**src/rtl/mem_arb_pkg.sv**
```systemverilog
// Shared definitions for the data-memory arbiter: FSM states, the DMA
// access width code and the wait-counter width.
package mem_arb_pkg;

  typedef enum logic [2:0] {
    IDLE,
    CPU_ACC,
    DMA_ACC,
    CPU_DONE,
    DMA_DONE
  } arb_state_e;

  // DMA transfers are always full words.
  localparam logic [2:0] MEMOP_WORD = 3'b000;

  // Wide enough for TIMEOUT values up to 1023.
  localparam int unsigned WAIT_W = 10;

endpackage

```
**src/rtl/mem_arb_timeout.sv**
```systemverilog
// Wait counter for one memory access. It counts access cycles that end
// without mem_ready, and flags the TIMEOUT-th such cycle as expired.
module mem_arb_timeout
  import mem_arb_pkg::*;
#(
  parameter int unsigned TIMEOUT = 255
) (
  input  logic clk,
  input  logic reset,
  input  logic clr,
  input  logic en,
  output logic expired
);

  localparam logic [WAIT_W-1:0] LAST_WAIT = WAIT_W'(TIMEOUT - 1);

  logic [WAIT_W-1:0] cnt_q;
  logic [WAIT_W-1:0] cnt_d;

  // Clear outside an access, count each cycle spent waiting on memory.
  always_comb begin
    cnt_d = cnt_q;
    if (clr) begin
      cnt_d = '0;
    end else if (en) begin
      cnt_d = cnt_q + 1'b1;
    end
  end

  // Wait counter register.
  always_ff @(posedge clk or negedge reset) begin
    if (!reset) begin
      cnt_q <= '0;
    end else begin
      cnt_q <= cnt_d;
    end
  end

  // Counter holds TIMEOUT-1 completed waits, so this cycle is wait number TIMEOUT.
  assign expired = en && (cnt_q == LAST_WAIT);

endmodule

```
**src/rtl/mem_arbiter.sv**
```systemverilog
// Arbitrates the single data-memory port between the CPU MEM stage and a
// DMA requester. Each access is a registered request/ready transaction:
// grant in IDLE, hold the request in an ACC state until mem_ready (or
// timeout), then spend one DONE cycle reporting the result.
module mem_arbiter
  import mem_arb_pkg::*;
#(
  parameter int unsigned CPU_BURST_MAX = 4,
  parameter int unsigned TIMEOUT       = 255
) (
  input  logic        clk,
  input  logic        reset,
  // CPU MEM stage
  input  logic        cpu_req,
  input  logic        cpu_we,
  input  logic [2:0]  cpu_memop,
  input  logic [31:0] cpu_addr,
  input  logic [31:0] cpu_wd,
  output logic [31:0] cpu_rd,
  output logic        cpu_stall,
  output logic        cpu_err,
  // DMA requester
  input  logic        dma_req,
  input  logic        dma_we,
  input  logic [31:0] dma_addr,
  input  logic [31:0] dma_wd,
  output logic [31:0] dma_rd,
  output logic        dma_done,
  output logic        dma_err,
  // Data memory
  output logic        mem_req,
  output logic        mem_we,
  output logic [2:0]  mem_memop,
  output logic [31:0] mem_addr,
  output logic [31:0] mem_wd,
  input  logic [31:0] mem_rd,
  input  logic        mem_ready
);

  localparam int unsigned STREAK_W =
    (CPU_BURST_MAX < 1) ? 1 : $clog2(CPU_BURST_MAX + 1);
  localparam logic [STREAK_W-1:0] BURST_MAX = STREAK_W'(CPU_BURST_MAX);

  arb_state_e state_q, state_d;

  logic [STREAK_W-1:0] streak_q, streak_d;

  logic        mem_req_q,   mem_req_d;
  logic        mem_we_q,    mem_we_d;
  logic [2:0]  mem_memop_q, mem_memop_d;
  logic [31:0] mem_addr_q,  mem_addr_d;
  logic [31:0] mem_wd_q,    mem_wd_d;
  logic [31:0] cpu_rd_q,    cpu_rd_d;
  logic [31:0] dma_rd_q,    dma_rd_d;
  logic        cpu_err_q,   cpu_err_d;
  logic        dma_done_q,  dma_done_d;
  logic        dma_err_q,   dma_err_d;

  logic in_acc;
  logic wait_expired;
  logic grant_cpu;

  assign in_acc = (state_q == CPU_ACC) || (state_q == DMA_ACC);

  // CPU wins unless DMA is waiting and the CPU has used up its burst.
  assign grant_cpu = cpu_req && (!dma_req || (streak_q != BURST_MAX));

  mem_arb_timeout #(
    .TIMEOUT(TIMEOUT)
  ) u_timeout (
    .clk    (clk),
    .reset  (reset),
    .clr    (!in_acc),
    .en     (in_acc && !mem_ready),
    .expired(wait_expired)
  );

  // Next-state, grant, completion and timeout handling.
  always_comb begin
    state_d     = state_q;
    streak_d    = streak_q;
    mem_req_d   = mem_req_q;
    mem_we_d    = mem_we_q;
    mem_memop_d = mem_memop_q;
    mem_addr_d  = mem_addr_q;
    mem_wd_d    = mem_wd_q;
    cpu_rd_d    = cpu_rd_q;
    dma_rd_d    = dma_rd_q;
    cpu_err_d   = 1'b0;
    dma_done_d  = 1'b0;
    dma_err_d   = 1'b0;

    case (state_q)
      IDLE: begin
        if (!dma_req) begin
          streak_d = '0;
        end
        if (grant_cpu) begin
          state_d     = CPU_ACC;
          mem_req_d   = 1'b1;
          mem_we_d    = cpu_we;
          mem_memop_d = cpu_memop;
          mem_addr_d  = cpu_addr;
          mem_wd_d    = cpu_wd;
          // grant_cpu implies streak_q < BURST_MAX here, so this saturates.
          if (dma_req) begin
            streak_d = streak_q + 1'b1;
          end
        end else if (dma_req) begin
          state_d     = DMA_ACC;
          mem_req_d   = 1'b1;
          mem_we_d    = dma_we;
          mem_memop_d = MEMOP_WORD;
          mem_addr_d  = dma_addr;
          mem_wd_d    = dma_wd;
          streak_d    = '0;
        end
      end

      CPU_ACC: begin
        if (mem_ready) begin
          state_d   = CPU_DONE;
          mem_req_d = 1'b0;
          if (!mem_we_q) begin
            cpu_rd_d = mem_rd;
          end
        end else if (wait_expired) begin
          state_d   = CPU_DONE;
          mem_req_d = 1'b0;
          cpu_rd_d  = '0;
          cpu_err_d = 1'b1;
        end
      end

      DMA_ACC: begin
        if (mem_ready) begin
          state_d    = DMA_DONE;
          mem_req_d  = 1'b0;
          dma_done_d = 1'b1;
          if (!mem_we_q) begin
            dma_rd_d = mem_rd;
          end
        end else if (wait_expired) begin
          state_d    = DMA_DONE;
          mem_req_d  = 1'b0;
          dma_rd_d   = '0;
          dma_done_d = 1'b1;
          dma_err_d  = 1'b1;
        end
      end

      CPU_DONE, DMA_DONE: begin
        state_d = IDLE;
      end

      default: begin
        state_d = IDLE;
      end
    endcase
  end

  // State, streak counter and output registers.
  always_ff @(posedge clk or negedge reset) begin
    if (!reset) begin
      state_q     <= IDLE;
      streak_q    <= '0;
      mem_req_q   <= 1'b0;
      mem_we_q    <= 1'b0;
      mem_memop_q <= 3'b000;
      mem_addr_q  <= '0;
      mem_wd_q    <= '0;
      cpu_rd_q    <= '0;
      dma_rd_q    <= '0;
      cpu_err_q   <= 1'b0;
      dma_done_q  <= 1'b0;
      dma_err_q   <= 1'b0;
    end else begin
      state_q     <= state_d;
      streak_q    <= streak_d;
      mem_req_q   <= mem_req_d;
      mem_we_q    <= mem_we_d;
      mem_memop_q <= mem_memop_d;
      mem_addr_q  <= mem_addr_d;
      mem_wd_q    <= mem_wd_d;
      cpu_rd_q    <= cpu_rd_d;
      dma_rd_q    <= dma_rd_d;
      cpu_err_q   <= cpu_err_d;
      dma_done_q  <= dma_done_d;
      dma_err_q   <= dma_err_d;
    end
  end

  assign mem_req   = mem_req_q;
  assign mem_we    = mem_we_q;
  assign mem_memop = mem_memop_q;
  assign mem_addr  = mem_addr_q;
  assign mem_wd    = mem_wd_q;
  assign cpu_rd    = cpu_rd_q;
  assign dma_rd    = dma_rd_q;
  assign cpu_err   = cpu_err_q;
  assign dma_done  = dma_done_q;
  assign dma_err   = dma_err_q;

  // The pipeline is released only in the CPU's own DONE cycle.
  assign cpu_stall = cpu_req && (state_q != CPU_DONE);

endmodule
```
**config.mk**
```make
export PLATFORM = ihp-sg13g2
export DESIGN_NAME = mem_arbiter
export DESIGN_NICKNAME = d
export VERILOG_FILES = /design/src/rtl/mem_arb_pkg.sv /design/src/rtl/mem_arb_timeout.sv /design/src/rtl/mem_arbiter.sv
export SDC_FILE = /design/constraint.sdc
export NUM_CORES = 1
export LEC_CHECK = 0
export ABC_AREA = 1
export ABC_CLOCK_PERIOD_IN_PS = 2400
export BUFFER_PORTS_ARGS = -buffer_cell sg13g2_buf_4
export CAP_MARGIN = 0
export CORE_UTILIZATION = 49
export DETAILED_ROUTE_END_ITERATION = 7
export PLACE_DENSITY_LB_ADDON = 0.25
export SYNTH_ARGS = -nofsm -noshare
export SYNTH_HDL_FRONTEND = slang
export SYNTH_SLANG_ARGS = --single-unit
```
**constraint.sdc**
```tcl
create_clock -name clk -period 2.4 [get_ports clk]
set_input_delay 0.12 -clock clk [delete_from_list [all_inputs] [get_ports clk]]
set_output_delay 0.12 -clock clk [all_outputs]
set_load 0.02 [all_outputs]
```
==> run_results.csv, run 1 <==
group,metric,value,unit
setup_path,critPathArrivalTime,2.36,ns
hold_path,holdPathStages,5,
synthesis,syn_area,13320,um^2
detailed_routing,post-route-drc-count,0,
final_layout,layout-drive-gt1-share,30.85,%
setup_path,cp_common_cell,"buf_1",
clocking,root_buffer,"buf_8",
outcome,violations,"fanout limit",
synthesis,synth.top_cell.area_share,55.89,%
global_routing,track_usage,14.77,%
setup_path,crit_path_end,"mem_wd[15]$_DFFE_PN0P_",
setup_path,startpoint,"state_q[1]$_DFFE_PN0P_",
hold_path,min_from,"mem_rd[27]",
placement,gp_congestion,0.6317,
detailed_routing,vias_per_cell,6.082,
detailed_routing,drtPass1Iterations,5,
global_routing,grt_pass1_vias,8628,
sta,final_max_slew_viol_count,0,
detailed_routing,vias,8496,
sta,max_freq,0.4715,GHz
synthesis,ys_seq_area_share,55.89,%
floorplanning,dieArea,39960,um^2
setup_path,r2r_slack,0.28,ns
detailed_routing,drtAntennaViolNets,0,
final_layout,fillers,839,
clocking,cts_buffers,49,
setup_path,cp.depth,10,
synthesis,synth_area_leader_cell,"dfrbpq_1",
synthesis,yosys-top-cells-count,"nand2_1 (182), dfrbpq_1 (152), inv_1 (116), nand3_1 (76), a21oi_1 (73)",
final_layout,area_delta_synth_final,63.71,%
setup_path,cpPeakStageDelay,0.42,ns
sta,fin_skew,0.009330,ns
detailed_routing,route.metal4.wl,3330,um
sta,finalSetupViolations,0,
sta,hold_violations,0,
detailed_routing,wl_metal2,21550,um
setup_path,r2r_end,"mem_wd[15]$_DFFE_PN0P_",
sta,rsz0062_at_grt,"no",
setup_path,crit_chain,"nor2_2 > inv_1 > nor2_2 > o21ai_1 > buf_1 > buf_1 > buf_1 > a21oi_1 > a22oi_1 > dlygate4sd3_1",
floorplanning,fp.coreArea,26760,um^2
clocking,tritoncts,"done",
sta,setup_tns,0,ns
outcome,outcome,"finished with violations",
setup_path,rr_startpoint,"state_q[1]$_DFFE_PN0P_",
clocking,cts.clk_slew.worst_paths,0.03,ns
global_routing,antenna_found_initial,0,
setup_path,crit_family,"buffers and inverters",
setup_path,worstSetupPathType,"reg2reg",
synthesis,syn-instance-count,840,
detailed_routing,drtIter0Drc,637,
power,power_density,596.4,nW/um^2
synthesis,synth_nets,1010,
setup_path,cpMaxStageDelayCell,"dlygate4sd3_1",
clocking,clock_sinks,152,
synthesis,synth_ff_type,"dfrbpq_1",
synthesis,ys_ff_latch,152,
floorplanning,io-pin-count,307,
clocking,postCtsSetupBuffers,0,
final_layout,multiInputGateArea,4554,um^2
clocking,insertion_delay,0.37,ns
setup_path,worstPathMaxFanout,8,
floorplanning,die_x,199.9,um
power,total_power,13.01,mW
final_layout,regArea,7446,um^2
placement,dpl.hpwl,27240,um
setup_path,endpoint_kind,"flip-flop",
floorplanning,die_h,199.9,um
clocking,cts_max_level,5,
power,vdd_drop_max,16.48,mV
synthesis,synth.distinct_cells,22,
detailed_routing,wirelength,45040,um
sta,drv_fanout,1,
detailed_routing,wl_per_cell,32.24,um
placement,io_buffers,306,
final_layout,fin_nets,1561,
final_layout,antenna_cells,0,
setup_path,crit_required,2.64,ns
flow_run,cap_viol_max_count,0,
global_routing,grt_max_degree,17,
floorplanning,row_count,43,
global_routing,grt_pass1_wl,65890,um
hold_path,hp-class,"in2reg",
sta,slew_headroom,82.71,%
synthesis,ys_warn_count,1,
detailed_routing,metal3_length,20120,um
power,leakage,581.9,nW
sta,tightest_slew,0.4335,ns
global_routing,gr-total-overflow,0,
floorplanning,start_util,49.79,%
synthesis,synth_most_common_cell,"nand2_1",
sta,timing.final.crit_share,88.36,%
setup_path,critPathBufInv,5,
clocking,cts.path.max_buffers,3,
floorplanning,taps,0,
setup_path,r2r_cells,10,
synthesis,netlist_top_cells_area,"dfrbpq_1 (56%), nand2_1 (9.9%), nand2_2 (5.4%)",
sta,min_period,2.121,ns
setup_path,start_kind,"flip-flop",
synthesis,syn_area_per_cell,15.86,um^2
state kept, by name, summed over array words and instances, names as in the netlist:
name             flops
dma_done             1
streak_q             3
mem_req              1
state_q              3
dma_rd              32
mem_addr            32
cpu_err              1
mem_memop            3
mem_wd              32
u_timeout.cnt_q     10
cpu_rd              32
dma_err              1
mem_we               1
repair_timing:
item | in CTS | in global routing
hold buffers | 149 | 1
resized for setup | 0 | 0
hold endpoints to repair | 89 | 1
worst min path at each step:
stage                                   to  slack (ns)
floorplan                cpu_err$_DFF_PN0_        0.22
global placement     dma_rd[1]$_DFFE_PN0P_        0.28
detailed placement  cpu_rd[29]$_DFFE_PN0P_        0.28
CTS                 dma_rd[13]$_DFFE_PN0P_      0.0003
global route        cpu_rd[28]$_DFFE_PN0P_       0.006
finish              cpu_rd[27]$_DFFE_PN0P_        0.02
layout by cell type (no fill, tap or decap):
cell and instances:
a21oi_1 73, a21oi_2 1, a22oi_1 65, and2_1 3, and3_1 2, buf_1 96, buf_16 16, buf_2 2
buf_4 306, buf_8 33, dfrbpq_1 152, dlygate4sd3_1 150, inv_1 124, inv_2 4, nand2_1 182, nand2_2 66
nand2b_1 2, nand3_1 76, nor2_1 22, nor2_2 3, nor2b_1 4, nor3_1 6, o21ai_1 8, xor2_1 1
logic make-up (layout without fill, tap and decap cells):
family	count (synthesis)	in the layout	synth area share (%)
and+or+nand+nor	366	366	23.14
AOI/OAI and AO/OA	147	147	10.92
buffers and inverters	174	731	9.942
DFF	152	152	55.89
xor gates and xnor gates	1	1	0.1090
worst register-to-register path, delay by kind of cell, from the launching register on:
family,cells,stage delay [ns]
buffers and inverters,5,1.11
AND/OR/NAND/NOR,2,0.19
AO/OA/AOI/OAI,3,0.49
flip-flops,1,0.20
per-layer routing:
metal | up-vias | share of wire (%) | global-route usage, %
Metal1 | 3935 | - | -
Metal4 | 8 | 7.4 | 0.8415
Metal3 | 509 | 45 | 23.35
Metal5 | - | 0.091 | 0
Metal2 | 4044 | 48 | 36.24
layout make-up:
cell class / instances / share of cell area, %
Sequential cell: 152 / 34.13
Timing Repair Buffer: 554 / 34.87
Clock buffer: 49 / 6.895
Multi-Input combinational cell: 514 / 20.88
Inverter: 120 / 3.028
Clock inverter: 8 / 0.1996
per-stage QoR:
step / hold slack [ns] / cell area, um^2 / setup WS [ns] / utilization (%) / cells
global route: 0.006036 / 21810 / 0.1631 / 81.52 / 1397
CTS: 0.0002992 / 21800 / 0.5058 / 81.46 / 1396
floorplan: 0.2170 / 13330 / 1.359 / - / 840
detailed placement: 0.2825 / 17820 / 0.8334 / 66.58 / 1190
global placement: 0.2793 / 17820 / 0.9029 / 66.58 / 1190
finish: 0.01990 / 21810 / 0.2793 / 81.52 / 1397
power by group:
part	switching (mW)	total, mW	internal (mW)
Combinational	2.31	4.78	2.48
Sequential	0.504	5.34	4.84
Clock	0.903	2.89	1.98
(Power assumes the default switching activity.)
==> inputs of run 2 (changes only) <==
CORE_UTILIZATION = 40   (was 49)
==> run 2 against run 1 <==
The flow still finishes with violations (fanout limit). Worst hold slack worse by 0.0058 ns. Cell count grew 0.21%. Register-to-register slack better by 0.06 ns. Power decreased by 2.1%. Sequential power down 0.9%. Combinational power is 4% lower. Clock power about the same. Flip-flop and latch count unchanged. Via count is 8.4% lower. Routed wire length shrank 10%.
==> run_results.csv, run 2 (synthesis gave the netlist of run 1 again) <==
group,metric,value,unit
setup_path,r2r_cells,10,
floorplanning,start_util,41.23,%
setup_path,startpoint,"state_q[1]$_DFFE_PN0P_",
hold_path,hp-class,"in2reg",
detailed_routing,vias_per_cell,5.556,
power,vdd_drop_max,7.866,mV
clocking,cts.path.max_buffers,3,
sta,slew_headroom,80.99,%
sta,fin_skew,0.005792,ns
setup_path,rr_startpoint,"state_q[1]$_DFFE_PN0P_",
setup_path,critPathArrivalTime,2.30,ns
setup_path,worstPathMaxFanout,8,
clocking,tritoncts,"done",
placement,dpl.hpwl,28610,um
clocking,cts_buffers,49,
setup_path,endpoint_kind,"flip-flop",
placement,pre_cts_slack,0.7039,ns
global_routing,grt_pass1_vias,8176,
final_layout,final_cell_mix,"buf_4 (306), nand2_1 (182), dfrbpq_1 (152)",
detailed_routing,wirelength,40310,um
sta,timing.final.crit_share,85.72,%
global_routing,grt_pass1_wl,60750,um
clocking,root_buffer,"buf_8",
sta,drv_fanout,1,
final_layout,mostFrequentLayoutCell,"buf_4",
setup_path,start_kind,"flip-flop",
sta,hold_violations,0,
clocking,cts.clk_slew.worst_paths,0.03,ns
floorplanning,die_h,217.5,um
outcome,violations,"fanout limit",
outcome,outcome,"finished with violations",
sta,setup_tns,0,ns
final_layout,fin_nets,1564,
clocking,postCtsSetupBuffers,0,
setup_path,r2r_end,"mem_wd[5]$_DFFE_PN0P_",
sta,worst_slack,0.3427,ns
floorplanning,io-pin-count,307,
setup_path,critPathBufInv,5,
setup_path,crit_family,"buffers and inverters",
clocking,cts_max_level,5,
sta,rsz0062_at_grt,"no",
detailed_routing,drtAntennaViolNets,0,
floorplanning,die_x,217.5,um
global_routing,gr-total-overflow,0,
sta,tightest_slew,0.4767,ns
floorplanning,taps,0,
power,leakage,895.2,nW
sta,max_freq,0.4861,GHz
global_routing,antenna_found_initial,0,
floorplanning,fp.coreArea,32320,um^2
setup_path,crit_required,2.64,ns
placement,io_buffers,306,
setup_path,worstSetupPathType,"reg2reg",
setup_path,cp_common_cell,"buf_1",
detailed_routing,wl_per_cell,28.79,um
global_routing,track_usage,11.28,%
floorplanning,dieArea,47310,um^2
setup_path,cpPeakStageDelay,0.41,ns
sta,finalSetupViolations,0,
detailed_routing,drtIter0Drc,338,
clocking,insertion_delay,0.37,ns
power,power_density,584.1,nW/um^2
floorplanning,row_count,47,
sta,min_period,2.057,ns
setup_path,cp.depth,10,
sta,final_max_slew_viol_count,0,
clocking,ctsResizeCount,0,
final_layout,area_delta_synth_final,63.71,%
global_routing,grt_max_degree,17,
detailed_routing,drtPass1Iterations,5,
setup_path,cpMaxStageDelayCell,"dlygate4sd3_1",
placement,gp_congestion,0.6346,
clocking,clock_sinks,152,
detailed_routing,post-route-drc-count,0,
setup_path,crit_path_end,"mem_wd[5]$_DFFE_PN0P_",
final_layout,layout-drive-gt1-share,30.64,%
final_layout,antenna_cells,0,
flow_run,cap_viol_max_count,0,
detailed_routing,vias,7779,
setup_path,crit_chain,"nor2_2 > inv_1 > nor2_2 > o21ai_1 > buf_1 > buf_1 > buf_1 > a21oi_1 > a22oi_1 > dlygate4sd3_1",
setup_path,r2r_slack,0.34,ns
-- run 2: where the power goes --
part / switching [mW] / internal (mW)
Sequential: 0.453 / 4.84
Clock: 0.875 / 1.98
Combinational: 2.13 / 2.46
Total: 3.46 / 9.28
-- run 2: metal layers --
layer	wire length, um	global-route usage (%)	up-vias
Metal1	-	-	3938
Metal2	19910	27.08	3592
Metal3	18860	18.58	242
Metal4	1528	0.4000	7
Metal5	13	0	-
-- run 2: worst min path at each step --
stage	from	end	depth (start not counted)	slack, ns
global route	mem_rd[17]	cpu_rd[17]$_DFFE_PN0P_	5	0.003
finish	dma_wd[8]	mem_wd[8]$_DFFE_PN0P_	3	0.01
detailed placement	cpu_rd[17]$_DFFE_PN0P_	cpu_rd[17]$_DFFE_PN0P_	2	0.28
global placement	cpu_rd[4]$_DFFE_PN0P_	cpu_rd[4]$_DFFE_PN0P_	2	0.28
CTS	mem_rd[14]	cpu_rd[14]$_DFFE_PN0P_	5	0.0006
floorplan	reset	cpu_err$_DFF_PN0_	0	0.22
-- run 2: layout make-up --
class                           instances  area (um^2)
Fill cell                            1425        10510
Timing Repair Buffer                  557         7606
Sequential cell                       152         7446
Multi-Input combinational cell        514         4554
Clock buffer                           49         1504
Inverter                              120        660.4
Clock inverter                          8        43.55
-- run 2: worst register-to-register path, delay by kind of cell (launching register included) --
family	cells	stage delay (ns)
AO/OA/AOI/OAI	3	0.47
buffers and inverters	5	1.05
flip-flops	1	0.20
AND/OR/NAND/NOR	2	0.21
-- run 2: repair_timing --
| action | in CTS | in global routing |
|---|---|---|
| endpoints found under the setup margin | 0 | 0 |
| endpoints found under the hold margin | 92 | 0 |
| hold buffers | 148 | 0 |
-- run 2: through the flow --
| stage | instance area [um^2] | hold WS [ns] | std cells | utilization (%) | power, mW |
|---|---|---|---|---|---|
| 6_report | 21810 | 0.01410 | 1400 | 67.50 | 12.74 |
| 5_1_grt | 21810 | 0.003022 | 1400 | 67.50 | 13.30 |
| 4_1_cts | 21810 | 0.0006138 | 1400 | 67.50 | 12.62 |
| 3_5_place_dp | 17850 | 0.2807 | 1195 | 55.23 | 8.807 |
| 3_3_place_gp | 17850 | 0.2805 | 1195 | 55.23 | 8.747 |
| 2_1_floorplan | 13330 | 0.2170 | 840 | - | 7.040 |
==> inputs of run 3 (changes only) <==
ABC_AREA = 0   (was 1)
==> run 3 against run 2 <==
The flow still finishes with violations (fanout limit). Power decreased by 9.3%. Combinational power decreased by 20%. Count of clock-buffer cells in the layout unchanged. Clock skew increased by 0.0060 ns. Setup slack improved by 0.42 ns. Utilization decreased by 2.9 points. Sequential share of layout area increased by 0.36 points. Routed wire length decreased by 0.15%. First-iteration DRC count increased by 8.6%. Non-clock buffer count decreased by 17. Critical path depth decreased by 3. Via count increased by 3.3%. Critical endpoint is now mem_addr[17]$_DFFE_PN0P_. Largest cell class is now flip-flops and latches. Highest routed layer is now Metal4.
==> run_results.csv, run 3 <==
group,metric,value,unit
synthesis,ys_ff_latch,152,
sta,drv_fanout,1,
sta,rsz0062_at_grt,"no",
power,power_density,535.4,nW/um^2
clocking,cts.path.max_buffers,3,
synthesis,synth_compound_area_share,24.24,%
detailed_routing,drtAntennaViolNets,0,
sta,hold_violations,0,
synthesis,ys_seq_area_share,54.41,%
sta,max_freq,0.6116,GHz
sta,tightest_slew,0.4346,ns
synthesis,synth_nets,1020,
sta,fin_skew,0.01184,ns
floorplanning,taps,0,
clocking,insertion_delay,0.37,ns
global_routing,antenna_found_initial,0,
flow_run,cap_viol_max_count,0,
floorplanning,start_util,40.93,%
clocking,tritoncts,"done",
clocking,cts_max_level,5,
outcome,outcome,"finished with violations",
floorplanning,fp.coreArea,33440,um^2
placement,io_buffers,306,
sta,min_period,1.635,ns
clocking,cts_buffers,49,
global_routing,track_usage,10.90,%
final_layout,fin_nets,1529,
synthesis,netlist_top_cells_area,"dfrbpq_1 (54%), a22oi_1 (10%), o21ai_1 (9.1%)",
global_routing,grt_pass1_vias,8555,
global_routing,gr-total-overflow,0,
synthesis,synth.distinct_cells,28,
setup_path,cp_common_cell,"buf_1",
synthesis,synth.area.mux_share,0,%
setup_path,cpMaxStageDelayCell,"o21ai_1",
sta,slew_headroom,82.67,%
floorplanning,die_h,220.0,um
floorplanning,row_count,48,
global_routing,grt_max_degree,17,
synthesis,synth_most_common_cell,"dfrbpq_1",
synthesis,synthXorXnorAreaFrac,1.061,%
setup_path,worstSetupPathType,"reg2reg",
clocking,root_buffer,"buf_8",
power,vdd_drop_max,11.97,mV
detailed_routing,drtPass1Iterations,4,
synthesis,ys_warn_count,1,
setup_path,crit_required,2.63,ns
sta,timing.final.crit_share,68.13,%
placement,dpl.hpwl,30480,um
sta,final_max_slew_viol_count,0,
outcome,violations,"fanout limit",
detailed_routing,drtIter0Drc,367,
final_layout,final_cell_area,21590,um^2
setup_path,crit_chain,"nor3_1 > o21ai_1 > buf_1 > buf_1 > buf_1 > a21oi_1 > a22oi_1",
detailed_routing,post-route-drc-count,0,
synthesis,synth_area_leader_cell,"dfrbpq_1",
synthesis,synth.top_cell.area_share,54.41,%
final_layout,area_delta_synth_final,57.69,%
final_layout,mostFrequentLayoutCell,"buf_4",
synthesis,syn_area_per_cell,16.11,um^2
power,leakage,963.1,nW
global_routing,grt_pass1_wl,60850,um
detailed_routing,vias_per_cell,5.888,
synthesis,yosys-top-cells-count,"dfrbpq_1 (152), o21ai_1 (138), a22oi_1 (131), inv_1 (75), nand2_1 (73)",
setup_path,crit_family,"compound AO/OA/AOI/OAI gates",
setup_path,worstPathMaxFanout,8,
detailed_routing,wl_per_cell,29.49,um
sta,finalSetupViolations,0,
final_layout,fillers,1584,
sta,setup_tns,0,ns
floorplanning,die_x,220.0,um
final_layout,final_cell_mix,"buf_4 (306), dfrbpq_1 (152), o21ai_1 (138)",
synthesis,synth_comb_area_leader,"compound AO/OA/AOI/OAI gates",
placement,gp_congestion,0.6195,
floorplanning,dieArea,48400,um^2
floorplanning,io-pin-count,307,
detailed_routing,vias,8037,
placement,dpl_cell_area,18340,um^2
setup_path,critPathArrivalTime,1.87,ns
clocking,clock_sinks,152,
setup_path,cpPeakStageDelay,0.32,ns
synthesis,synth_ff_type,"dfrbpq_1",
synthesis,syn_area,13690,um^2
clocking,cts.clk_slew.worst_paths,0.03,ns
synthesis,yosys.area_share.simple,11.91,%
setup_path,critPathBufInv,3,
synthesis,syn-instance-count,850,
final_layout,antenna_cells,0,
setup_path,endpoint_kind,"flip-flop",
hold_path,hp-class,"in2reg",
final_layout,layout-drive-gt1-share,26.37,%
setup_path,start_kind,"flip-flop",
detailed_routing,wirelength,40250,um
-- run 3: cell count changes in the layout (fill, tap and decap cells not counted), sizes merged, moves of 27 or more --
cell	before	now
and2	3	65
nand3	76	4
nand2	248	73
inv	128	83
a22oi	65	131
o21ai	8	138
buf	458	485
dlygate4sd3	148	104
-- run 3: cell type report --
class	instances	area [um^2]	share of cell area, %
timing repair buffer	540	7089	32.84
inverter	75	408.2	1.891
sequential	152	7446	34.49
clock inverter	8	43.55	0.2017
clock buffer	49	1504	6.968
multi-input combinational	541	5097	23.61
-- run 3: kinds of logic after synthesis --
group	Yosys count
xor+xnor	10
buf+inv	157
flops	152
simple gates	192
compound gates	339
-- run 3: worst register-to-register path, delay by kind of cell, from the launching register on --
family | cells | stage delay [ns]
AOI/OAI and AO/OA | 3 | 0.54
buffers and inverters | 3 | 0.48
DFF | 1 | 0.22
and+or+nand+nor | 1 | 0.26
-- run 3: metal layers --
metal / up-vias / GRT usage [%] / wire length, um
Metal5: - / 0 / 0
Metal4: 0 / 0.08176 / 814
Metal2: 3784 / 25.37 / 20080
Metal3: 153 / 18.77 / 19360
Metal1: 4100 / - / -
-- run 3: final timing paths --
kind | cells after the start | startpoint | slack [ns] | endpoint
hold reg to reg | 2 | mem_memop[0]$_DFFE_PN0P_ | 0.29 | mem_memop[0]$_DFFE_PN0P_
hold / removal | 4 | cpu_wd[29] | 0.04 | mem_wd[29]$_DFFE_PN0P_
max in group asynchronous | 4 | reset | 1.71 | mem_wd[6]$_DFFE_PN0P_
setup reg to reg | 7 | state_q[1]$_DFFE_PN0P_ | 0.76 | mem_addr[17]$_DFFE_PN0P_
setup / recovery | 7 | state_q[1]$_DFFE_PN0P_ | 0.76 | mem_addr[17]$_DFFE_PN0P_
min in group asynchronous | 2 | reset | 0.14 | streak_q[1]$_DFFE_PN0P_
-- run 3: stage by stage --
step                      setup slack (ns)  power (mW)  hold WS (ns)  cells  util, %
after CTS                           0.8091       11.56      0.008514   1362    64.40
after detailed placement            0.8398       8.572        0.2842   1204    54.84
after global placement              0.8774       8.511        0.2743   1204    54.84
after floorplan                      1.256       6.795        0.2170    850        -
final                               0.7650       11.56       0.03557   1365    64.55
after global routing                0.5853       12.10     0.0009560   1365    64.55
-- run 3: what timing repair did --
action / 4_1_cts / 5_1_grt
gates resized for setup: 0 / 0
endpoints found under the hold margin: 133 / 3
setup buffers: 0 / 0
endpoints found under the setup margin: 0 / 0
hold buffers: 101 / 3
-- run 3: power by group --
group	switching, mW	internal (mW)	total [mW]
combinational	1.95	1.75	3.69
sequential	0.429	4.58	5.01
clock	0.869	1.98	2.85
total	3.24	8.31	11.6
